--- config.mk ---
export PLATFORM = asap7
export DESIGN_NAME = hist_seq_ctrl
export DESIGN_NICKNAME = d
export VERILOG_FILES = /design/src/rtl/hist_seq_ctrl.sv
export SDC_FILE = /design/constraint.sdc
export NUM_CORES = 1
export LEC_CHECK = 0
export BUFFER_PORTS_ARGS = -buffer_cell BUFx2_ASAP7_75t_R
export CORE_MARGIN = 2
export CORE_UTILIZATION = 45
export CORNER = TC
export CTS_CLUSTER_DIAMETER = 30
export DETAILED_ROUTE_END_ITERATION = 8
export GPL_ROUTABILITY_DRIVEN = 0
export PLACE_DENSITY = 0.68
export SLEW_MARGIN = 20
export SYNTH_ARGS = -nofsm -noshare
export SYNTH_HDL_FRONTEND = slang
export SYNTH_SLANG_ARGS = --single-unit
--- constraint.sdc ---
# times in ps, capacitances in fF
create_clock -name clk -period 990 [get_ports clk]
set_input_delay 49.5 -clock clk [delete_from_list [all_inputs] [get_ports clk]]
set_output_delay 49.5 -clock clk [all_outputs]
set_load 10 [all_outputs]
--- src/rtl/hist_seq_ctrl.sv ---
// Frame histogram sequencer: clears the bin RAM, accumulates pixel bins with
// read-modify-write forwarding, then dumps every bin with a running cumulative sum.
module hist_seq_ctrl (
  input  logic        clk,
  input  logic        reset,
  input  logic        f_val,
  input  logic        d_val,
  input  logic [7:0]  bin,
  output logic [7:0]  ram_rd_addr,
  input  logic [19:0] ram_rd_data,
  output logic        ram_we,
  output logic [7:0]  ram_wr_addr,
  output logic [19:0] ram_wr_data,
  output logic        dump_valid,
  output logic [7:0]  dump_addr,
  output logic [19:0] dump_count,
  output logic [19:0] dump_cum,
  output logic        frame_done,
  output logic        frame_dropped,
  output logic [2:0]  state
);

  localparam int unsigned AW = 8;
  localparam int unsigned DW = 20;
  localparam int unsigned CW = AW + 1;
  localparam logic [DW-1:0] CNT_MAX = {DW{1'b1}};

  typedef enum logic [2:0] {
    ST_IDLE  = 3'd0,
    ST_CLEAR = 3'd1,
    ST_ACCUM = 3'd2,
    ST_DRAIN = 3'd3,
    ST_DUMP  = 3'd4
  } state_t;

  state_t        st, st_nxt;
  logic [CW-1:0] cnt, cnt_nxt;
  logic          f_val_d;
  logic          rise;
  logic          accept;

  logic          p1_valid;
  logic [AW-1:0] p1_bin;
  logic          fwd_we;
  logic [AW-1:0] fwd_addr;
  logic [DW-1:0] fwd_data;
  logic [DW-1:0] base;
  logic [DW-1:0] inc;

  logic [DW-1:0] sum;
  logic [DW:0]   cum_wide;
  logic [DW-1:0] cum_sat;

  logic          we_nxt;
  logic [AW-1:0] wr_addr_nxt;
  logic          dv_nxt;
  logic [AW-1:0] da_nxt;
  logic          done_nxt;
  logic          drop_nxt;

  assign state = st;

  // Next state, read address and next values of the registered strobes
  always_comb begin
    st_nxt      = st;
    cnt_nxt     = cnt;
    rise        = f_val & ~f_val_d;
    accept      = 1'b0;
    ram_rd_addr = '0;
    we_nxt      = 1'b0;
    wr_addr_nxt = '0;
    dv_nxt      = 1'b0;
    da_nxt      = '0;
    done_nxt    = 1'b0;
    drop_nxt    = 1'b0;
    case (st)
      ST_CLEAR: begin
        drop_nxt = rise;
        if (cnt[AW]) begin
          st_nxt  = ST_IDLE;
          cnt_nxt = '0;
        end else begin
          we_nxt      = 1'b1;
          wr_addr_nxt = cnt[AW-1:0];
          cnt_nxt     = cnt + CW'(1);
        end
      end
      ST_IDLE: begin
        if (rise) begin
          st_nxt = ST_ACCUM;
          accept = d_val;
        end
      end
      ST_ACCUM: begin
        if (!f_val) st_nxt = ST_DRAIN;
        else        accept = d_val;
      end
      ST_DRAIN: begin
        drop_nxt = rise;
        st_nxt   = ST_DUMP;
        cnt_nxt  = '0;
      end
      ST_DUMP: begin
        drop_nxt = rise;
        if (cnt[AW]) begin
          st_nxt   = ST_IDLE;
          cnt_nxt  = '0;
          done_nxt = 1'b1;
        end else begin
          ram_rd_addr = cnt[AW-1:0];
          dv_nxt      = 1'b1;
          da_nxt      = cnt[AW-1:0];
          we_nxt      = 1'b1;
          wr_addr_nxt = cnt[AW-1:0];
          cnt_nxt     = cnt + CW'(1);
        end
      end
      default: st_nxt = ST_CLEAR;
    endcase
    if (accept) begin
      ram_rd_addr = bin;
      we_nxt      = 1'b1;
      wr_addr_nxt = bin;
    end
  end

  // Increment path: forward last written value when the RAM returns stale data
  always_comb begin
    base        = (fwd_we && (fwd_addr == p1_bin)) ? fwd_data : ram_rd_data;
    inc         = (base == CNT_MAX) ? base : base + DW'(1);
    ram_wr_data = p1_valid ? inc : '0;
    cum_wide    = {1'b0, sum} + {1'b0, ram_rd_data};
    cum_sat     = cum_wide[DW] ? CNT_MAX : cum_wide[DW-1:0];
    dump_count  = dump_valid ? ram_rd_data : '0;
    dump_cum    = dump_valid ? cum_sat : '0;
  end

  always_ff @(posedge clk) begin
    if (reset) begin
      st            <= ST_CLEAR;
      cnt           <= '0;
      f_val_d       <= 1'b0;
      p1_valid      <= 1'b0;
      p1_bin        <= '0;
      fwd_we        <= 1'b0;
      fwd_addr      <= '0;
      fwd_data      <= '0;
      sum           <= '0;
      ram_we        <= 1'b0;
      ram_wr_addr   <= '0;
      dump_valid    <= 1'b0;
      dump_addr     <= '0;
      frame_done    <= 1'b0;
      frame_dropped <= 1'b0;
    end else begin
      st            <= st_nxt;
      cnt           <= cnt_nxt;
      f_val_d       <= f_val;
      p1_valid      <= accept;
      p1_bin        <= bin;
      fwd_we        <= ram_we;
      fwd_addr      <= ram_wr_addr;
      fwd_data      <= ram_wr_data;
      ram_we        <= we_nxt;
      ram_wr_addr   <= wr_addr_nxt;
      dump_valid    <= dv_nxt;
      dump_addr     <= da_nxt;
      frame_done    <= done_nxt;
      frame_dropped <= drop_nxt;
      // Running sum restarts for every frame
      if (done_nxt)        sum <= '0;
      else if (dump_valid) sum <= cum_sat;
    end
  end

endmodule

# Yosys cells after proc, flatten, opt, wreduce, memory -nomap -nowiden
# Cells that the tools add are included.
dict set report totals {
  output_inout_bits 91
  input_bits 32
  register_bits 91
  elab_cells 65
}
dict set report classes {
  n_reduce_logical 9
  n_eq_ne 9
  bitwise_logic 4
  n_addsub 3
  mux 25
}
# cell n
set ops {}
lappend ops {{$mux W20} 6}
lappend ops {{$mux W8} 5}
lappend ops {{$add A20 B20 Y21} 1}
lappend ops {{$add A20 B1 Y20 const B} 1}
lappend ops {{$eq A20 B20 Y1 const B} 1}
lappend ops {{$pmux W9 S2} 1}
lappend ops {{$pmux W3 S4} 1}
lappend ops {{$add A9 B1 Y9 const B} 1}
lappend ops {{$mux W3} 3}
lappend ops {{$mux W9} 1}
lappend ops {{$eq A8 B8 Y1} 1}
lappend ops {{$reduce_or A2 Y1} 4}
lappend ops {{$mux W1} 7}
lappend ops {{$eq A3 B2 Y1 const B} 2}
lappend ops {{$ne A2 B2 Y1 const B} 2}
lappend ops {{$eq A3 B1 Y1 const B} 1}
lappend ops {{$eq A3 B3 Y1 const B} 1}
lappend ops {{$logic_not A3 Y1} 1}
lappend ops {{$not A1 Y1} 3}
lappend ops {{$reduce_and A3 Y1} 1}
lappend ops {{$reduce_or A3 Y1} 1}
lappend ops {{$ne A2 B1 Y1 const B} 1}
lappend ops {{$pmux W1 S2} 1}
lappend ops {{$reduce_bool A2 Y1} 1}
lappend ops {{2 further kinds} 2}

# Logic depth before layout (Yosys ltp)
# Gate-level depths: netlist of run 1.
dict set report logic_depth {
  depth_word 6
  depth_mapped 13
  depth_no_buf 13
}

# Worst setup path after synthesis of run 1
# No wires, ideal clock.
dict set report synth_path {
  path_type {flip-flop to output port}
  start {reg sum[0]}
  end {out dump_cum[17]}
  path_stages_with_launch 14
  t_arrival_ps 417.8
  path_buffers 0
  setup_slack_ps 522.7
  path_cell_list {DFFHQNx1 -> INVx1 -> NAND2x1 -> FAx1 -> INVx1 -> FAx1 -> AO21x1 -> AO221x1 -> AO221x1 -> OA211x2 -> AO32x1 -> AOI21x1 -> XNOR2x2 -> OA21x2}
}
dict set report synth_between {
  elab_chain_cells 3
}
# item line_no
set synth_rtl {}
lappend synth_rtl {{start: declaration} 50} ;# logic [DW-1:0] sum;
lappend synth_rtl {{start signal: assignment} 172} ;# else if (dump_valid) sum <= cum_sat;
lappend synth_rtl {{$add A20 B20 Y21} 132} ;# cum_wide = {1'b0, sum} + {1'b0, ram_rd_data};
lappend synth_rtl {{$mux W20} 133} ;# cum_sat = cum_wide[DW] ? CNT_MAX : cum_wide[DW-1:0];
lappend synth_rtl {{$mux W20} 135} ;# dump_cum = dump_valid ? cum_sat : '0;
lappend synth_rtl {{end: declaration} 17} ;# output logic [19:0] dump_cum,
# Every way passes these cells.

# Final worst setup path of run 1
dict set report layout_path {
  start {reg p1_bin[3]}
  end {out ram_wr_data[4]}
}
dict set report layout_between {
  elab_chain_cells 6
  word_cells_on_any_way 7
  cone_classes {add/sub (1); eq/ne (2); mux (3); reduce/logical (1)}
}
# item line_no
set layout_rtl {}
lappend layout_rtl {{start: declaration} 43} ;# logic [AW-1:0] p1_bin;
lappend layout_rtl {{start signal: assignment} 160} ;# p1_bin <= bin;
lappend layout_rtl {{$eq A8 B8 Y1 *} 129} ;# base = (fwd_we && (fwd_addr == p1_bin)) ? fwd_data : ram_rd_data;
lappend layout_rtl {{$logic_and A1 B1 Y1 *} 129}
lappend layout_rtl {{$mux W20 *} 129}
lappend layout_rtl {{$add A20 B1 Y20 / $eq A20 B20 Y1 (equally long branches)} 130} ;# inc = (base == CNT_MAX) ? base : base + DW'(1);
lappend layout_rtl {{$mux W20 *} 130}
lappend layout_rtl {{$mux W20 *} 131} ;# ram_wr_data = p1_valid ? inc : '0;
lappend layout_rtl {{end: declaration} 13} ;# output logic [19:0] ram_wr_data,
# Every way passes the cells marked *; elsewhere a longest branch is shown, timed or not.

==> insert_results.sql, run 1 <==
INSERT INTO impl_metrics (metric_group, metric, value, unit) VALUES
('critical_path', 'crit_buf_inv', '1', ''),
('die', 'start_util', '45.9', '%'),
('clock_network', 'clock_tree_from_tritoncts', 'built', ''),
('flow_run', 'max_cap_viol_count', '0', ''),
('routing', 'wl_per_cell', '2.19', 'um'),
('min_path', 'hp-class', 'input pin to flip-flop', ''),
('routing', 'detail-route-antenna-nets', '0', ''),
('routing', 'drt_first_iter_violations', '163', ''),
('critical_path', 'worst_path_arrival', '578', 'ps'),
('die', 'design.portCount', '123', ''),
('pwr', 'power.share.clock', '31.8', '%'),
('die', 'dieArea', '323', 'um2'),
('timing', 'finalCritPeriodShare', '63.4', '%'),
('status', 'status', 'complete, no violations', ''),
('die', 'fp.dieH', '18.0', 'um'),
('critical_path', 'end_kind', 'output pin', ''),
('routing', 'remaining_drc_errors', '0', ''),
('critical_path', 'cp-start-kind', 'flip-flop', ''),
('cells_and_area', 'drive_above_1_share', '44.4', '%'),
('synthesis', 'synthesis.area', '87.7', 'um2'),
('routing', 'firstDrtPassIters', '3', ''),
('timing', 'slew_viol_final', '0', ''),
('die', 'design.core.area', '191', 'um2'),
('synthesis', 'synthDominantCellAreaShare', '30.3', '%'),
('synthesis', 'synth_async_sr_flop_share', '0', '%'),
('synthesis', 'synth_area_leaders', 'DFFHQNx1_ASAP7_75t_R (30%), XNOR2x2_ASAP7_75t_R (6.8%), AND2x2_ASAP7_75t_R (6.7%)', ''),
('critical_path', 'worst-endpoint-required', '941', 'ps'),
('synthesis', 'synth_cells', '701', ''),
('synthesis', 'synth-seq-cells', '91', ''),
('cells_and_area', 'area_growth', '12.3', '%'),
('cells_and_area', 'final_cell_count_no_fill', '908', ''),
('clock_network', 'cts-buffers-inserted', '9', ''),
('timing', 'max_slew.worst_pin.slew', '227', 'ps'),
('placed_design', 'post-place-ws', '441', 'ps'),
('synthesis', 'synthDistinctLibCells', '44', ''),
('pwr', 'p_switching', '0.0606', 'mW'),
('timing', 'max_freq', '1.59', 'GHz'),
('die', 'core.rowCount', '51', ''),
('synthesis', 'synth_top_area_cell', 'DFFHQNx1_ASAP7_75t_R', ''),
('cells_and_area', 'final_core_util', '51.6', '%'),
('routing', 'drt_wl_total', '1990', 'um'),
('routing', 'via_per_inst', '7.05', ''),
('timing', 'final_setup_violation_count', '0', ''),
('clock_network', 'cts.root.buffer_cell', 'BUFx4_ASAP7_75t_R', ''),
('cells_and_area', 'insertedDiodeCount', '0', ''),
('clock_network', 'post-cts-setup-buffers', '0', ''),
('synthesis', 'synthesis.area_per_instance', '0.125', 'um2'),
('pwr', 'total_power', '0.206', 'mW'),
('global_route', 'overflow', '0', ''),
('clock_network', 'ctsHtreeMaxLevel', '3', ''),
('pwr', 'power.combinational.fraction', '14.6', '%'),
('die', 'chipWidth', '18.0', 'um'),
('cells_and_area', 'multi_input_comb_area', '54.9', 'um2'),
('synthesis', 'yosysWarningCount', '1', ''),
('timing', 'hold_slack', '17.7', 'ps'),
('timing', 'finalSetupTns', '0', 'ps'),
('critical_path', 'critical_path_max_stage_delay', '108', 'ps'),
('synthesis', 'sequential_share_of_the_synthesized_area', '30.3', '%'),
('pwr', 'power_report.internal_total', '0.145', 'mW'),
('critical_path', 'slowest_stage', 'NAND3x1_ASAP7_75t_R', ''),
('global_route', 'grt_max_degree', '36', ''),
('synthesis', 'commonest_cells_in_the_synthesized_netlist', 'DFFHQNx1_ASAP7_75t_R (91), AND2x2_ASAP7_75t_R (67), INVx1_ASAP7_75t_R (59)', ''),
('placed_design', 'placedCellCount', '883', ''),
('timing', 'timing.final.hold_violations', '0', ''),
('cells_and_area', 'register_area', '26.5', 'um2'),
('critical_path', 'critical_path.max_fanout', '21', ''),
('pwr', 'cellLeakagePower', '91.0', 'nW'),
('cells_and_area', 'fill_cells', '1031', ''),
('synthesis', 'synthFlopType', 'DFFHQNx1_ASAP7_75t_R', ''),
('clock_network', 'clk_path_buf_depth', '2', ''),
('critical_path', 'path_cells', 'OR2x2 > AO221x1 > NOR3x1 > AO21x1 > AO22x1 > NOR2x2 > NAND3x1 > OA21x2 > NOR2x1 > BUFx2', '');
==> repair_timing <==
item / 4_1_cts / 5_1_grt
hold buffers: 8 / 1
gates resized for setup: 0 / 0
endpoints found under the hold margin: 8 / 1
==> power groups by stage <==
stage          sequential, mW  combinational, mW  clock, mW
3_5_place_dp            0.115             0.0293          0
5_1_grt                 0.110             0.0314     0.0698
6_report                0.110             0.0300     0.0653
3_3_place_gp            0.115             0.0291          0
2_1_floorplan           0.115             0.0247          0
4_1_cts                 0.110             0.0299     0.0667
==> registers in the layout, summed over array words and instances (netlist names), 3 cells and up <==
name         cells
cnt              9
dump_addr        8
fwd_addr         8
fwd_data        20
p1_bin           8
ram_wr_addr      8
state            3
sum             20
==> cells by family (layout without fill, tap and decap cells) <==
kind of cell | count (synthesis) | count (layout) | share of synthesized area (%)
adder cells (fa/ha/maj) | 11 | 11 | 1.81
XOR/XNOR | 48 | 48 | 8.78
flip-flops | 91 | 91 | 30.3
AO/OA/AOI/OAI | 182 | 182 | 23.9
AND/OR/NAND/NOR | 264 | 264 | 28.1
buffers and inverters | 105 | 210 | 7.21
==> routing by layer <==
layer,share of wire (%),global-route usage (%),wire length [um],up-vias
M7,0,0,0,-
M6,0,0,0,0
M5,2.7,1.47,53,0
M4,11,3.79,224,67
M3,49,15.1,969,365
M2,37,15.6,742,3429
M1,-,-,-,2543
==> layout make-up <==
type,instances,area share [%]
multi-input cells,505,55.7
flip-flops and latches,91,26.9
repair buffers,135,10.0
well taps,102,3.02
inverters,59,2.62
clock buffers,11,1.12
clock inverters,5,0.577
==> final timing paths <==
kind                                           endpoint  cells after the start                      start
worst max register to register  fwd_data[13]$_SDFF_PP0_                      9       p1_bin[3]$_SDFF_PP0_
worst max-delay path                     ram_wr_data[4]                     10       p1_bin[3]$_SDFF_PP0_
worst min-delay path               p1_bin[7]$_SDFF_PP0_                      3                     bin[7]
worst min register to register   fwd_addr[2]$_SDFF_PP0_                      1  ram_wr_addr[2]$_SDFF_PP0_
==> worst register-to-register path: stages, from the launching register on <==
cell and delay, ps:
DFFHQNx1_ASAP7_75t_R 60, OR2x2_ASAP7_75t_R 28, AO221x1_ASAP7_75t_R 35, OR3x2_ASAP7_75t_R 54, OR5x1_ASAP7_75t_R 60, AO222x2_ASAP7_75t_R 54, NOR2x2_ASAP7_75t_R 28, NAND3x1_ASAP7_75t_R 77
AND2x2_ASAP7_75t_R 60, NOR2x1_ASAP7_75t_R 13
==> cells in the final DEF, fill, tap and decap left out, types with 2 or more instances in the layout <==
cell	n
AOI221x1_ASAP7_75t_R	3
AO32x1_ASAP7_75t_R	2
OR4x1_ASAP7_75t_R	7
OA21x2_ASAP7_75t_R	42
XNOR2x2_ASAP7_75t_R	37
OR2x2_ASAP7_75t_R	10
BUFx2_ASAP7_75t_R	132
BUFx4_ASAP7_75t_R	9
OAI21x1_ASAP7_75t_R	19
OR3x1_ASAP7_75t_R	22
AND4x1_ASAP7_75t_R	8
AO21x1_ASAP7_75t_R	39
XOR2x2_ASAP7_75t_R	11
AND2x2_ASAP7_75t_R	67
MAJx2_ASAP7_75t_R	9
AO22x1_ASAP7_75t_R	6
NOR2x1_ASAP7_75t_R	57
NOR2x2_ASAP7_75t_R	4
AND3x1_ASAP7_75t_R	16
AO31x2_ASAP7_75t_R	2
NOR3x1_ASAP7_75t_R	6
DFFHQNx1_ASAP7_75t_R	91
INVx1_ASAP7_75t_R	59
INVx6_ASAP7_75t_R	4
NAND3x1_ASAP7_75t_R	4
NAND2x1_ASAP7_75t_R	57
AOI21x1_ASAP7_75t_R	31
AOI22x1_ASAP7_75t_R	2
BUFx3_ASAP7_75t_R	4
AO221x1_ASAP7_75t_R	8
FAx1_ASAP7_75t_R	2
AOI211x1_ASAP7_75t_R	7
OA211x2_ASAP7_75t_R	17
Power figures use the tool's default switching activity.
==> inputs of run 2 (changes only) <==
==> constraint.sdc (replaced) <==
# times in ps, capacitances in fF
create_clock -name clk -period 637 [get_ports clk]
set_input_delay 31.85 -clock clk [delete_from_list [all_inputs] [get_ports clk]]
set_output_delay 31.85 -clock clk [all_outputs]
set_load 10 [all_outputs]
==> run 2 against run 1 <==
Against the previous run: global-route usage down 0.053 points; hold slack got worse by 12 ps; register-to-register slack got worse by 350 ps; setup slack got worse by 330 ps; critical path depth stayed put; clock skew is 0.14 ps lower; count of clock-buffer cells in the layout stayed put; first-iteration DRC count is 6.1% lower.
==> insert_results.sql, run 2 (synthesis results as in run 1) <==
INSERT INTO impl_metrics (metric_group, metric, value, unit) VALUES
('timing', 'final_setup_violation_count', '0', ''),
('clock_network', 'post_cts_resize_count', '0', ''),
('clock_network', 'clk_path_buf_depth', '2', ''),
('timing', 'slew_viol_final', '0', ''),
('routing', 'detail-route-antenna-nets', '0', ''),
('clock_network', 'worstSkewPairLatency', '68', 'ps'),
('pwr', 'power.density', '3310', 'nW/um2'),
('die', 'start_util', '45.9', '%'),
('global_route', 'grt_first_pass_wirelength', '3110', 'um'),
('critical_path', 'worst-endpoint-required', '605', 'ps'),
('timing', 'finalCriticalPeriod', '607', 'ps'),
('cells_and_area', 'area_growth', '14.1', '%'),
('pwr', 'ir_drop', '1.55', 'mV'),
('timing', 'rsz0062_at_grt', 'false', ''),
('min_path', 'holdCritStartpoint', 'f_val', ''),
('timing', 'fin_skew', '5.99', 'ps'),
('routing', 'drt_first_iter_violations', '153', ''),
('cells_and_area', 'most-common-layout-cells', 'BUFx2_ASAP7_75t_R (139), DFFHQNx1_ASAP7_75t_R (91), AND2x2_ASAP7_75t_R (67)', ''),
('routing', 'detailroute.via_count', '6425', ''),
('routing', 'drt_wl_total', '2010', 'um'),
('die', 'chipWidth', '18.0', 'um'),
('routing', 'm3RoutedLength', '979', 'um'),
('global_route', 'grt_pass1_vias', '6117', ''),
('timing', 'finalCritPeriodShare', '95.3', '%'),
('cells_and_area', 'largestRegisters', 'fwd_data x20, sum x20, cnt x9', ''),
('cells_and_area', 'insertedDiodeCount', '0', ''),
('pwr', 'total_power', '0.332', 'mW'),
('timing', 'finalSetupTns', '0', 'ps'),
('global_route', 'grt_max_degree', '36', ''),
('timing', 'hold_slack', '5.53', 'ps'),
('die', 'core.rowCount', '51', ''),
('pwr', 'cellLeakagePower', '92.1', 'nW'),
('clock_network', 'post-cts-setup-buffers', '0', ''),
('placed_design', 'placedCellCount', '884', ''),
('cells_and_area', 'nNetsFinal', '844', ''),
('cells_and_area', 'drive_above_1_share', '45.0', '%'),
('clock_network', 'clock_tree_from_tritoncts', 'built', ''),
('critical_path', 'cp-start-kind', 'flip-flop', ''),
('timing', 'timing.final.hold_violations', '0', ''),
('die', 'design.portCount', '123', ''),
('flow_run', 'max_cap_viol_count', '0', ''),
('routing', 'via_per_inst', '7.01', ''),
('critical_path', 'worst_path_arrival', '575', 'ps'),
('critical_path', 'worst_r2r_startpoint', 'fwd_addr[3]$_SDFF_PP0_', ''),
('routing', 'firstDrtPassIters', '4', ''),
('die', 'fp.dieH', '18.0', 'um'),
('clock_network', 'cts_num_sinks', '91', ''),
('die', 'design.core.area', '191', 'um2'),
('routing', 'm2Wirelength', '749', 'um'),
('min_path', 'hp-class', 'input pin to flip-flop', ''),
('global_route', 'overall_global_routing_usage', '7.35', '%'),
('routing', 'm4_wirelength', '213', 'um'),
('routing', 'wl_per_cell', '2.19', 'um'),
('timing', 'max_slew_margin', '31.3', '%'),
('status', 'status', 'complete, no violations', ''),
('cells_and_area', 'final_cell_count_no_fill', '917', ''),
('placed_design', 'dp_hpwl', '1600', 'um'),
('critical_path', 'critical_path.max_fanout', '21', ''),
('critical_path', 'timing.setup.critical_path_class', 'flip-flop to output pin', ''),
('clock_network', 'cts.hold.buffers_added', '13', ''),
('cells_and_area', 'layout_commonest_cell', 'BUFx2_ASAP7_75t_R', ''),
('clock_network', 'worst_setup_hold_path_clk_slew', '31', 'ps'),
('cells_and_area', 'fill_cells', '990', ''),
('placed_design', 'numPortBuffers', '122', ''),
('clock_network', 'ctsHtreeMaxLevel', '3', ''),
('critical_path', 'end_kind', 'output pin', ''),
('timing', 'max_freq', '1.65', 'GHz'),
('critical_path', 'cp-startpoint', 'fwd_addr[3]$_SDFF_PP0_', ''),
('routing', 'remaining_drc_errors', '0', ''),
('die', 'dieArea', '323', 'um2'),
('global_route', 'overflow', '0', ''),
('timing', 'max_slew.worst_pin.slew', '220', 'ps'),
('clock_network', 'cts-buffers-inserted', '9', ''),
('clock_network', 'cts.root.buffer_cell', 'BUFx4_ASAP7_75t_R', '');
==> run 2: cell types whose count changed in the layout (fill, tap and decap cells not counted) <==
cell	previous run	this run
CKINVDCx5p33_ASAP7_75t_R	0	1
BUFx2_ASAP7_75t_R	132	139
BUFx10_ASAP7_75t_R	0	2
INVx6_ASAP7_75t_R	4	1
BUFx4f_ASAP7_75t_R	1	0
CKINVDCx6p67_ASAP7_75t_R	0	2
BUFx3_ASAP7_75t_R	4	5
==> run 2: layer usage <==
layer	part of all wire [%]	GRT usage, %
M6	0	0
M5	3.4	1.91
M7	0	0
M3	49	15.0
M4	11	3.51
M2	37	15.3
==> run 2: where the power goes <==
| part | internal (mW) | switching (mW) |
|---|---|---|
| sequential | 0.170 | 0.00180 |
| combinational | 0.0209 | 0.0265 |
| clock | 0.0450 | 0.0679 |
| total | 0.235 | 0.0962 |
==> run 2: cell type report <==
cell class	count	area, um2	area share (%)
multi-input combinational	505	54.9	54.8
sequential	91	26.5	26.5
timing repair buffer	144	10.6	10.6
tap	102	2.97	2.97
inverter	59	2.58	2.58
clock buffer	11	1.33	1.33
clock inverter	5	1.24	1.24
==> run 2: worst max-delay path: stages, from the launching register on <==
cell and delay, ps:
DFFHQNx1_ASAP7_75t_R 59, OR2x2_ASAP7_75t_R 27, AO221x1_ASAP7_75t_R 34, NOR3x1_ASAP7_75t_R 37
AO21x1_ASAP7_75t_R 37, AO22x1_ASAP7_75t_R 56, NOR2x2_ASAP7_75t_R 40, NAND3x1_ASAP7_75t_R 107
OA21x2_ASAP7_75t_R 55, NOR2x2_ASAP7_75t_R 11, BUFx2_ASAP7_75t_R 42
==> run 2: final timing paths <==
kind / slack, ps / cells after the start / end
min reg2reg: 52 / 1 / fwd_addr[2]$_SDFF_PP0_
max: 30 / 10 / ram_wr_data[12]
min: 6 / 3 / f_val_d$_SDFF_PP0_
max reg2reg: 158 / 9 / fwd_data[10]$_SDFF_PP0_
==> run 2: per-stage QoR <==
stage	util, %	cell area (um2)	setup WS (ps)
after CTS	52.2	99.8	26.5
final	52.4	100	29.7
after global routing	52.4	100	6.45
after detailed placement	50.4	96.3	104
after floorplan	-	87.7	187
after global placement	50.4	96.3	109
==> inputs of run 3 (changes only) <==
==> constraint.sdc (replaced) <==
# times in ps, capacitances in fF
create_clock -name clk -period 637 [get_ports clk]
set_input_delay 31.85 -clock clk [delete_from_list [all_inputs] [get_ports clk]]
set_output_delay 31.85 -clock clk [all_outputs]
set_load 0.5 [all_outputs]
==> run 3 against run 2 <==
Against the previous run: setup slack gained 16 ps; non-clock buffer count is the same; clock skew shrank 0.63 ps; die area is the same; critical path type unchanged; global-route usage grew 0.074 points; register-to-register slack is essentially flat; critical path depth is the same; first-iteration DRC count shrank 17%.
==> insert_results.sql, run 3 (synthesis results as in run 1) <==
INSERT INTO impl_metrics (metric_group, metric, value, unit) VALUES
('cells_and_area', 'area_growth', '13.7', '%'),
('critical_path', 'cp-start-kind', 'flip-flop', ''),
('timing', 'final_setup_violation_count', '0', ''),
('global_route', 'overall_global_routing_usage', '7.42', '%'),
('pwr', 'netSwitchingFraction', '27.2', '%'),
('die', 'chipWidth', '18.0', 'um'),
('clock_network', 'cts_num_sinks', '91', ''),
('timing', 'hold_slack', '8.41', 'ps'),
('cells_and_area', 'final_cell_count_no_fill', '916', ''),
('routing', 'detail-route-antenna-nets', '0', ''),
('critical_path', 'critical_path_max_stage_delay', '105', 'ps'),
('critical_path', 'worst_r2r_startpoint', 'fwd_addr[3]$_SDFF_PP0_', ''),
('critical_path', 'timing.setup.critical_path_class', 'flip-flop to output pin', ''),
('global_route', 'grt_pass1_vias', '6003', ''),
('cells_and_area', 'layout_commonest_cell', 'BUFx2_ASAP7_75t_R', ''),
('cells_and_area', 'final_core_util', '52.2', '%'),
('global_route', 'grt_max_degree', '36', ''),
('flow_run', 'max_cap_viol_count', '0', ''),
('pwr', 'cellLeakagePower', '92.3', 'nW'),
('critical_path', 'r2r_slack', '156', 'ps'),
('cells_and_area', 'most-common-layout-cells', 'BUFx2_ASAP7_75t_R (139), DFFHQNx1_ASAP7_75t_R (91), AND2x2_ASAP7_75t_R (67)', ''),
('routing', 'm3RoutedLength', '980', 'um'),
('routing', 'detailroute.via_count', '6439', ''),
('critical_path', 'worst-endpoint-required', '605', 'ps'),
('routing', 'wl_per_cell', '2.19', 'um'),
('clock_network', 'post_cts_resize_count', '0', ''),
('cells_and_area', 'drive_above_1_share', '45.0', '%'),
('critical_path', 'slowest_stage', 'NAND3x1_ASAP7_75t_R', ''),
('die', 'design.core.area', '191', 'um2'),
('routing', 'via_per_inst', '7.03', ''),
('timing', 'fin_ws', '45.2', 'ps'),
('placed_design', 'post-place-ws', '126', 'ps'),
('die', 'dieArea', '323', 'um2'),
('critical_path', 'critical_path.max_fanout', '21', ''),
('die', 'fp.dieH', '18.0', 'um'),
('placed_design', 'placedCellCount', '884', ''),
('placed_design', 'numPortBuffers', '122', ''),
('routing', 'drt_first_iter_violations', '127', ''),
('critical_path', 'crit_family', 'simple AND/OR/NAND/NOR gates', ''),
('routing', 'remaining_drc_errors', '0', ''),
('pwr', 'power.density', '3340', 'nW/um2'),
('timing', 'finalCritPeriodShare', '92.9', '%'),
('placed_design', 'placed_area', '96.3', 'um2'),
('routing', 'm4_wirelength', '223', 'um'),
('clock_network', 'ctsHtreeMaxLevel', '3', ''),
('timing', 'finalSetupTns', '0', 'ps'),
('critical_path', 'path_cells', 'OR2x2 > AO221x1 > NOR3x1 > AO21x1 > AO22x1 > NOR2x2 > NAND3x1 > OA21x2 > NOR2x1 > BUFx2', ''),
('timing', 'timing.final.hold_violations', '0', ''),
('clock_network', 'clk_path_buf_depth', '2', ''),
('pwr', 'p_switching', '0.0909', 'mW'),
('cells_and_area', 'nNetsFinal', '844', ''),
('clock_network', 'clock_tree_from_tritoncts', 'built', ''),
('critical_path', 'setup.worst_path.end', 'ram_wr_data[6]', ''),
('critical_path', 'critical_path.reg2reg.endpoint', 'fwd_data[10]$_SDFF_PP0_', ''),
('cells_and_area', 'largestRegisters', 'fwd_data x20, sum x20, cnt x9', ''),
('pwr', 'power_report.internal_total', '0.243', 'mW'),
('pwr', 'power.combinational.fraction', '13.7', '%'),
('cells_and_area', 'insertedDiodeCount', '0', ''),
('critical_path', 'r2r.worst_path.cells', '9', ''),
('timing', 'finalCriticalPeriod', '592', 'ps'),
('pwr', 'sequential_share_of_power', '51.4', '%'),
('clock_network', 'cts-buffers-inserted', '9', ''),
('pwr', 'ir_drop', '1.23', 'mV'),
('critical_path', 'cp-startpoint', 'fwd_addr[3]$_SDFF_PP0_', ''),
('timing', 'fin_skew', '5.37', 'ps'),
('routing', 'drt_wl_total', '2010', 'um'),
('timing', 'max_slew_margin', '29.0', '%'),
('status', 'status', 'complete, no violations', ''),
('pwr', 'power.share.clock', '34.9', '%'),
('min_path', 'hp-class', 'input pin to flip-flop', ''),
('clock_network', 'worst_setup_hold_path_clk_slew', '31', 'ps'),
('cells_and_area', 'final_cell_area', '99.7', 'um2'),
('clock_network', 'worstSkewPairLatency', '67', 'ps'),
('die', 'design.portCount', '123', ''),
('routing', 'routed.top_layer', 'M5', ''),
('placed_design', 'dp_hpwl', '1610', 'um'),
('clock_network', 'cts.hold.buffers_added', '14', ''),
('critical_path', 'crit_buf_inv', '1', ''),
('timing', 'max_slew.worst_pin.slew', '227', 'ps'),
('timing', 'slew_viol_final', '0', ''),
('global_route', 'grt_first_pass_wirelength', '3120', 'um'),
('cells_and_area', 'fill_cells', '1006', ''),
('critical_path', 'worst-path-stages', '10', ''),
('global_route', 'overflow', '0', ''),
('clock_network', 'cts.root.buffer_cell', 'BUFx4_ASAP7_75t_R', ''),
('min_path', 'timing.hold.worst_path_depth', '3', ''),
('pwr', 'total_power', '0.334', 'mW'),
('critical_path', 'worst_path_arrival', '560', 'ps'),
('timing', 'max_freq', '1.69', 'GHz'),
('die', 'start_util', '45.9', '%'),
('critical_path', 'end_kind', 'output pin', ''),
('clock_network', 'post-cts-setup-buffers', '0', ''),
('routing', 'firstDrtPassIters', '4', ''),
('routing', 'm2Wirelength', '741', 'um'),
('timing', 'rsz0062_at_grt', 'false', ''),
('die', 'core.rowCount', '51', '');
==> run 3: area by class of cell <==
| class | count | area (um2) | share of cell area (%) |
|---|---|---|---|
| well taps | 102 | 2.97 | 2.98 |
| multi-input cells | 505 | 54.9 | 55.0 |
| clock buffers | 11 | 1.56 | 1.56 |
| clock inverters | 4 | 0.656 | 0.658 |
| flip-flops and latches | 91 | 26.5 | 26.6 |
| inverters | 59 | 2.58 | 2.59 |
| repair buffers | 144 | 10.6 | 10.6 |
==> run 3: power groups by stage <==
stage / clock network, mW / logic, mW / registers [mW]
finish: 0.117 / 0.0457 / 0.171
detailed placement: 0 / 0.0439 / 0.179
global placement: 0 / 0.0435 / 0.179
global route: 0.124 / 0.0478 / 0.171
CTS: 0.118 / 0.0454 / 0.171
floorplan: 0 / 0.0366 / 0.178
==> run 3: worst min-delay path, stage by stage <==
cell                delay, ps
BUFx2_ASAP7_75t_R          15
BUFx2_ASAP7_75t_R          21
AND2x2_ASAP7_75t_R         22
==> run 3: worst min-delay path by stage <==
stage	from	end
after CTS	bin[6]	p1_bin[6]$_SDFF_PP0_
after detailed placement	ram_we$_SDFF_PP0_	fwd_we$_SDFF_PP0_
after floorplan	bin[7]	p1_bin[7]$_SDFF_PP0_
after global routing	f_val	f_val_d$_SDFF_PP0_
after global placement	ram_we$_SDFF_PP0_	fwd_we$_SDFF_PP0_
final	f_val	f_val_d$_SDFF_PP0_
==> run 3: routing by layer <==
| layer | track usage, % | vias up |
|---|---|---|
| M1 | - | 2560 |
| M2 | 15.7 | 3441 |
| M3 | 15.0 | 370 |
| M4 | 3.45 | 68 |
| M5 | 1.91 | 0 |
| M6 | 0 | 0 |
| M7 | 0 | - |
